[src/rtl/sha256_w_sched_ctrl.sv]
// SHA-256 message schedule controller.
// Streams W0..W63 for each 512-bit block over a valid/ready port.
module sha256_w_sched_ctrl (
    input  logic         CLK,
    input  logic         RST,
    input  logic         blk_valid,
    output logic         blk_ready,
    input  logic [511:0] block_in,
    input  logic         abort,
    output logic         w_valid,
    input  logic         w_ready,
    output logic [31:0]  w_out,
    output logic [5:0]   w_idx,
    output logic         busy,
    output logic         done
);

    localparam logic ST_IDLE = 1'b0;
    localparam logic ST_RUN  = 1'b1;

    localparam logic [5:0] LAST_T = 6'd63;

    logic        r_state;
    logic [5:0]  r_t;
    logic        r_done;
    logic [31:0] r_win [16];

    logic        w_load;
    logic        w_xfer;
    logic        w_last;
    logic [31:0] w_new;

    function automatic logic [31:0] f_s0(input logic [31:0] x);
        return {x[6:0], x[31:7]} ^ {x[17:0], x[31:18]} ^ (x >> 3);
    endfunction

    function automatic logic [31:0] f_s1(input logic [31:0] x);
        return {x[16:0], x[31:17]} ^ {x[18:0], x[31:19]} ^ (x >> 10);
    endfunction

    // Handshake decode; abort blocks both a new load and a transfer.
    always_comb begin
        w_load = (r_state == ST_IDLE) && blk_valid && !abort;
        w_xfer = (r_state == ST_RUN) && w_ready && !abort;
        w_last = w_xfer && (r_t == LAST_T);
        w_new  = f_s1(r_win[14]) + r_win[9]
               + f_s0(r_win[1]) + r_win[0];
    end

    // Control state, round counter and the one-cycle done pulse.
    always_ff @(posedge CLK or negedge RST) begin
        if (!RST) begin
            r_state <= ST_IDLE;
            r_t     <= 6'd0;
            r_done  <= 1'b0;
        end else begin
            r_done <= 1'b0;
            if (abort) begin
                r_state <= ST_IDLE;
                r_t     <= 6'd0;
            end else if (w_load) begin
                r_state <= ST_RUN;
                r_t     <= 6'd0;
            end else if (w_last) begin
                r_state <= ST_IDLE;
                r_t     <= 6'd0;
                r_done  <= 1'b1;
            end else if (w_xfer) begin
                r_t <= r_t + 6'd1;
            end
        end
    end

    // Sliding 16-word window: load a block or shift in the next word.
    always_ff @(posedge CLK or negedge RST) begin
        if (!RST) begin
            for (int i = 0; i < 16; i++) begin
                r_win[i] <= 32'd0;
            end
        end else if (w_load) begin
            for (int i = 0; i < 16; i++) begin
                r_win[i] <= block_in[511 - 32*i -: 32];
            end
        end else if (w_xfer) begin
            for (int i = 0; i < 15; i++) begin
                r_win[i] <= r_win[i+1];
            end
            r_win[15] <= w_new;
        end
    end

    // Outputs come straight from registers or state decode.
    always_comb begin
        blk_ready = (r_state == ST_IDLE) && RST;
        w_valid   = (r_state == ST_RUN);
        busy      = (r_state == ST_RUN);
        done      = r_done;
        w_out     = r_win[0];
        w_idx     = r_t;
    end

endmodule

[config.mk]
export PLATFORM = asap7
export DESIGN_NAME = sha256_w_sched_ctrl
export DESIGN_NICKNAME = d
export VERILOG_FILES = /design/src/rtl/sha256_w_sched_ctrl.sv
export SDC_FILE = /design/constraint.sdc
export NUM_CORES = 2
export LEC_CHECK = 0
export ABC_AREA = 1
export BUFFER_PORTS_ARGS = -buffer_cell BUFx2_ASAP7_75t_R
export CORE_MARGIN = 0.75
export CORE_UTILIZATION = 40
export CORNER = BC
export DETAILED_ROUTE_END_ITERATION = 7
export GPL_ROUTABILITY_DRIVEN = 0
export MAX_ROUTING_LAYER = M5
export PLACE_DENSITY = 0.63
export REMOVE_ABC_BUFFERS = 1
export SETUP_SLACK_MARGIN = 20.0
export SLEW_MARGIN = 40
export SYNTH_ARGS = -nofsm -noshare
export SYNTH_HDL_FRONTEND = slang
export SYNTH_SLANG_ARGS = --single-unit
[constraint.sdc]
# times in ps, capacitances in fF
create_clock -name CLK -period 1265 [get_ports CLK]
set_clock_uncertainty 10 [all_clocks]
set_input_delay 63.25 -clock CLK [delete_from_list [all_inputs] [get_ports CLK]]
set_output_delay 63.25 -clock CLK [all_outputs]
set_load 2 [all_outputs]
# After elaboration in Yosys (flattened, before gate mapping)
# Index checks and enable logic that the tools add are counted.
op_classes:
  n_addsub: 4
  mul: 0
  n_div: 0
  order_cmp: 0
  n_eq_ne: 1
  n_shift: 0
  mux: 12
  bitwise_logic: 5
  reduce_logical: 10
ops:
  columns: ["op", "count"]
  rows:
  - ["2-to-1 mux 512 bit", 2]
  - ["adder 32 bit", 3]
  - ["bitwise XOR 32 bit", 2]
  - ["bitwise XOR 32 x 22 -> 32 bit", 1]
  - ["bitwise XOR 32 x 29 -> 32 bit", 1]
  - ["2-to-1 mux 6 bit", 4]
  - ["adder 6 x 1 -> 6 bit (second input constant)", 1]
  - ["== test 6 bit (second input constant)", 1]
  - ["logical AND 1 bit", 6]
  - ["2-to-1 mux 1 bit", 6]
  - ["nonzero test 4 bit", 1]
  - ["nonzero test 3 bit", 1]
  - ["nonzero test 2 bit", 1]
  - ["zero test 1 bit", 1]
  - ["inverter 1 bit", 1]
word_totals:
  reg_bits: 520
  latchBits: 0
  mem_bits_rw: 0
  mem_bits_ro: 0
  inputBits: 517
  output_inout_bits: 42
  word_cells: 51
  memories: 0

# Longest topological paths before layout
depth:
  depth_word: 7
  ltp_mapped: 18
  depth_no_buf: 18

# Worst setup path after synthesis
# OpenSTA, ideal clock, no wires.
synth_path:
  path_type: "reg2reg"
  start: "register r_win[52] (netlist bit)"
  end: "register r_win[21] (netlist bit)"
  setup_time_ps: 14.9
  t_arrival_ps: 412.3
  required_ps: 1240.1
  path_slack_ps: 827.8
  path_stages_with_launch: 18
  n_path_buf: 0
  period_less_slack_ps: 437.2
  cell_sequence: "DFFASRHQNx1 -> XOR2x2 -> XNOR2x2 -> FAx1 -> INVx1 -> FAx1 -> NOR2x1 -> FAx1 -> INVx1 -> NAND2x1 -> AO21x2 -> OA21x2 -> OAI21x1 -> AO21x1 -> AOI21x1 -> AND2x2 -> OAI21x1 -> NAND2x1"
synth_via:
  elab_chain_len: 7
synth_rtl:
  columns: ["item", "line", "source"]
  rows:
  - ["start: declaration", "26", "logic [31:0] r_win [16];"]
  - ["start signal: indexed assignment", "82", "r_win[i] <= block_in[511 - 32*i -: 32];"]
  - ["start signal: indexed assignment", "86", "r_win[i] <= r_win[i+1];"]
  - ["bitwise XOR 32 bit", "38", "return {x[16:0], x[31:17]} ^ {x[18:0], x[31:19]} ^ (x >> 10);"]
  - ["bitwise XOR 32 x 22 -> 32 bit *", "38", null]
  - ["adder 32 bit *", "46", "w_new = f_s1(r_win[14]) + r_win[9]"]
  - ["adder 32 bit * (2 in a row)", "47", "+ f_s0(r_win[1]) + r_win[0];"]
  - ["2-to-1 mux 512 bit *", "84", "end else if (w_xfer) begin"]
  - ["2-to-1 mux 512 bit *", "80", "end else if (w_load) begin"]
# Mark *: on every way between the ends. The rest lies on a longest branch, timed or not. The select of a mux whose other input is x is not followed.
# A chain may end at the register's enable or synchronous reset.

# Worst setup path in the final report
layout_path:
  start: "register r_state, in the netlist busy"
  end: "register r_win[64] (netlist bit)"
layout_via:
  elab_chain_len: 4
  elab_cells_between_ends: 7
  cone_classes: "mux (1); bitwise (1); reduce/logical (5)"
layout_rtl:
  columns: ["item", "line", "source"]
  rows:
  - ["start: declaration", "23", "logic r_state;"]
  - ["start signal: assignment", "53", "r_state <= ST_IDLE;"]
  - ["start signal: assignment", "59", "r_state <= ST_IDLE;"]
  - ["start signal: assignment", "62", "r_state <= ST_RUN;"]
  - ["inverter 1 bit", "43", "w_load = (r_state == ST_IDLE) && blk_valid && !abort;"]
  - ["logical AND 1 bit (2 in a row)", "43", null]
  - ["2-to-1 mux 512 bit or nonzero test 2 bit (tied branches)", null, null]
# Several ways; a longest one is shown, not always the timed one.

==> flow_results.xml <==
<?xml version="1.0" encoding="UTF-8"?>
<metrics>
  <group name="run_status">
    <metric name="status" unit="">complete, no violations</metric>
  </group>
  <group name="detailed_routing">
    <metric name="drc_errors" unit="">0</metric>
    <metric name="wirelength_m2" unit="um">5036</metric>
    <metric name="route.m4.wl" unit="um">1409</metric>
    <metric name="drtIter0Drc" unit="">896</metric>
    <metric name="avgViaCountPerCell" unit="">7.188</metric>
    <metric name="drt-total-wl" unit="um">13510</metric>
    <metric name="ant_nets" unit="">0</metric>
    <metric name="drtPass1Iterations" unit="">4</metric>
    <metric name="m3WireLength" unit="um">6501</metric>
    <metric name="vias" unit="">37947</metric>
    <metric name="post_drt_wl_per_cell" unit="um">2.560</metric>
  </group>
  <group name="cells_and_area">
    <metric name="mostFrequentLayoutCell" unit="">BUFx2</metric>
    <metric name="nNetsFinal" unit="">5526</metric>
    <metric name="layout-area-overhead-vs-synth" unit="%">33.64</metric>
    <metric name="post_route_cells_drive_above_1_share" unit="">0.4040</metric>
    <metric name="finish.utilization" unit="">0.5397</metric>
    <metric name="highest_count_cells_in_the_layout_ignoring_fill_and_taps" unit="">BUFx2, AO21x1, DFFASRHQNx1, TIEHIx1, NAND2x1</metric>
    <metric name="n_antenna_cell" unit="">0</metric>
    <metric name="finish.cell_count_without_fillers" unit="">5279</metric>
    <metric name="design_area_final" unit="um^2">609.8</metric>
  </group>
  <group name="placed_design">
    <metric name="port_buffer_count" unit="">558</metric>
    <metric name="placed_cells_incl_taps" unit="">4160</metric>
    <metric name="placement.cell_area" unit="um^2">514.9</metric>
    <metric name="detailedPlace.worstSlack" unit="ps">731.4</metric>
    <metric name="dpl.hpwl" unit="um">9285</metric>
  </group>
  <group name="cts">
    <metric name="cts_max_level" unit="">1</metric>
    <metric name="cts.root.buffer_cell" unit="">BUFx8</metric>
    <metric name="tritoncts_clock_tree" unit="">built</metric>
    <metric name="cts.repair_timing.setup_buffer_count" unit="">0</metric>
    <metric name="worst_skew_late_latency" unit="ps">84</metric>
    <metric name="clk_pin_slew" unit="ps">15</metric>
    <metric name="numClockSinks" unit="">520</metric>
    <metric name="total_clock_buffers_created_by_cts" unit="">29</metric>
    <metric name="clockBufferDepth" unit="">3</metric>
  </group>
  <group name="global_route">
    <metric name="maximum_number_of_pins_on_one_net_before_global_route_repair" unit="">128</metric>
    <metric name="grt_first_pass_wirelength" unit="um">19630</metric>
    <metric name="groute.usage.overall" unit="">0.1644</metric>
    <metric name="grt_overflow" unit="">0</metric>
    <metric name="first_global_vias" unit="">33895</metric>
  </group>
  <group name="power">
    <metric name="power_density" unit="nW/um^2">7926</metric>
    <metric name="leakagePower" unit="nW">311.9</metric>
    <metric name="peakVddDrop" unit="mV">6.016</metric>
  </group>
  <group name="timing">
    <metric name="timing.final.setup_violations" unit="">0</metric>
    <metric name="timing.slew.headroom" unit="">0.2807</metric>
    <metric name="timing.setup.tns" unit="ps">0</metric>
    <metric name="timing_worst_slew_pin_value" unit="ps">230.2</metric>
    <metric name="period_share" unit="">0.4544</metric>
    <metric name="layout_min_cycle_time" unit="ps">574.8</metric>
    <metric name="timing.final.hold_violations" unit="">0</metric>
    <metric name="worst_slack" unit="ps">690.2</metric>
    <metric name="setup_repair_after_global_routing_missed_its_margin" unit="">no</metric>
    <metric name="maxSlewViolCount" unit="">0</metric>
    <metric name="max_freq" unit="GHz">1.740</metric>
  </group>
  <group name="setup_path">
    <metric name="critical_path.cell_chain" unit="">NAND2x1 &gt; NOR2x2 &gt; INVx3 &gt; BUFx16f &gt; BUFx3 &gt; BUFx6f &gt; BUFx16f &gt; BUFx3 &gt; NOR2x1 &gt; OAI22x1</metric>
    <metric name="max_stage_delay" unit="ps">71</metric>
    <metric name="setup.worst_path.end_class" unit="">register</metric>
    <metric name="path_max_fanout" unit="">59</metric>
    <metric name="critPathRequiredTime" unit="ps">1313</metric>
    <metric name="worstReg2RegStart" unit="">busy</metric>
    <metric name="critical_path_class" unit="">register to register</metric>
    <metric name="setup.worst_path.start" unit="">busy</metric>
    <metric name="critPathArrivalTime" unit="ps">623</metric>
    <metric name="cp_slowest_cell" unit="">BUFx3</metric>
    <metric name="worst_path_top_cell_family_by_delay" unit="">buffers and inverters</metric>
    <metric name="worstSetupStartpointType" unit="">register</metric>
    <metric name="crit_buf_inv" unit="">6</metric>
  </group>
  <group name="floorplan">
    <metric name="num_rows" unit="">124</metric>
    <metric name="die_x" unit="um">35.27</metric>
    <metric name="design.die.area" unit="um^2">1244</metric>
    <metric name="core_region_area" unit="um^2">1130</metric>
    <metric name="ioPinCount" unit="">559</metric>
    <metric name="start_util" unit="">0.4038</metric>
    <metric name="fp.dieH" unit="um">35.27</metric>
  </group>
  <group name="synthesis">
    <metric name="syn_avg_cell_area" unit="um^2">0.1523</metric>
    <metric name="seq_area_frac_synth" unit="">0.4320</metric>
    <metric name="post_synth_instance_area" unit="um^2">456.3</metric>
    <metric name="synth_seq_cells" unit="">520</metric>
    <metric name="synth-warning-count" unit="">1</metric>
    <metric name="yosys.cell_types.count" unit="">33</metric>
    <metric name="netlist_instances" unit="">2997</metric>
  </group>
  <group name="min_path">
    <metric name="holdCritStartpoint" unit="">block_in[476]</metric>
    <metric name="min-delay-path-class" unit="">input pin to register</metric>
  </group>
  <group name="job">
    <metric name="maxCapViolations" unit="">0</metric>
  </group>
</metrics>
logic make-up after synthesis:
logic type / after synthesis / synth area share
xor+xnor: 158 / 0.05569
buf+inv: 417 / 0.05863
simple gates: 669 / 0.1298
compound gates: 1157 / 0.2923
fa+ha+maj: 75 / 0.03147
flops: 520 / 0.4320
other cells: 1 / 0.00009586
final cells by class:
class	count	area [um^2]
clock buffer	46	11.94
inverter	155	6.882
tap	311	9.069
fill	5723	520.1
tie	520	22.74
timing repair buffer	1662	129.0
sequential	520	197.1
multi-input combinational	2059	232.6
clock inverter	6	0.4811
metal layers:
| metal | up-vias | share of wire | track usage |
|---|---|---|---|
| M7 | - | 0 | - |
| M6 | 0 | 0 | - |
| M5 | 0 | 0.042 | 0.03352 |
| M4 | 404 | 0.10 | 0.03141 |
| M3 | 2507 | 0.48 | 0.2454 |
| M2 | 21503 | 0.37 | 0.3103 |
| M1 | 13533 | - | - |
worst reg2reg max path: stages (launching register included):
cell	delay, ps
DFFASRHQNx1	50
NAND2x1	21
NOR2x2	46
INVx3	56
BUFx16f	46
BUFx3	49
BUFx6f	86
BUFx16f	41
BUFx3	100
NOR2x1	33
OAI22x1	13
final timing paths:
| check | depth (start not counted) | slack [ps] | endpoint |
|---|---|---|---|
| min in group asynchronous | 3 | 5 | r_win[28] |
| hold / removal | 4 | 3 | r_win[476] |
| hold reg to reg | 1 | 27 | r_win[10] |
| max in group asynchronous | 6 | 1108 | r_win[20] |
| setup reg to reg | 10 | 690 | r_win[64] |
| setup / recovery | 10 | 690 | r_win[64] |
synth_stat cells, drive strengths merged:
cell type / n / share of area
NOR3: 2 / 0.00070
MAJ: 13 / 0.0037
NAND3: 4 / 0.0014
OR3: 1 / 0.00019
AOI21: 34 / 0.0087
OA211: 1 / 0.00026
AND4: 1 / 0.00022
OA21: 21 / 0.0047
OAI21: 68 / 0.017
TIEHI: 1 / 0.000096
AO21: 539 / 0.10
AND2: 79 / 0.015
XOR2: 122 / 0.043
INV: 155 / 0.015
BUF: 262 / 0.044
NAND2: 355 / 0.069
AO22: 1 / 0.00029
NOR2: 203 / 0.039
AOI22: 324 / 0.10
AND3: 11 / 0.0021
OAI22: 168 / 0.054
DFFASRHQN: 520 / 0.43
XNOR2: 36 / 0.013
AOI221: 1 / 0.00045
OR2: 13 / 0.0025
FA: 62 / 0.028
sequential cells by signal (all words and copies together), names as in the netlist:
name / cells
w_out: 32
r_win: 480
busy: 1
w_idx: 6
done: 1
metrics by stage:
step	power [mW]	hold slack [ps]
final	4.834	3.436
after floorplan	4.333	26.16
after detailed placement	4.249	27.46
after global routing	4.993	-0.2150
after CTS	4.802	-15.85
after global placement	4.238	27.19
repair_timing:
item / CTS / global route
hold buffers: 843 / 205
gates resized for setup: 0 / 0
hold endpoints to repair: 549 / 123
power breakdown:
part	leakage [nW]	internal, mW	switching [mW]
clock network	12.1	0.268	0.229
registers	61.1	0.795	0.194
logic	239	1.55	1.80
Note: power is estimated with default switching activity, not from simulation.
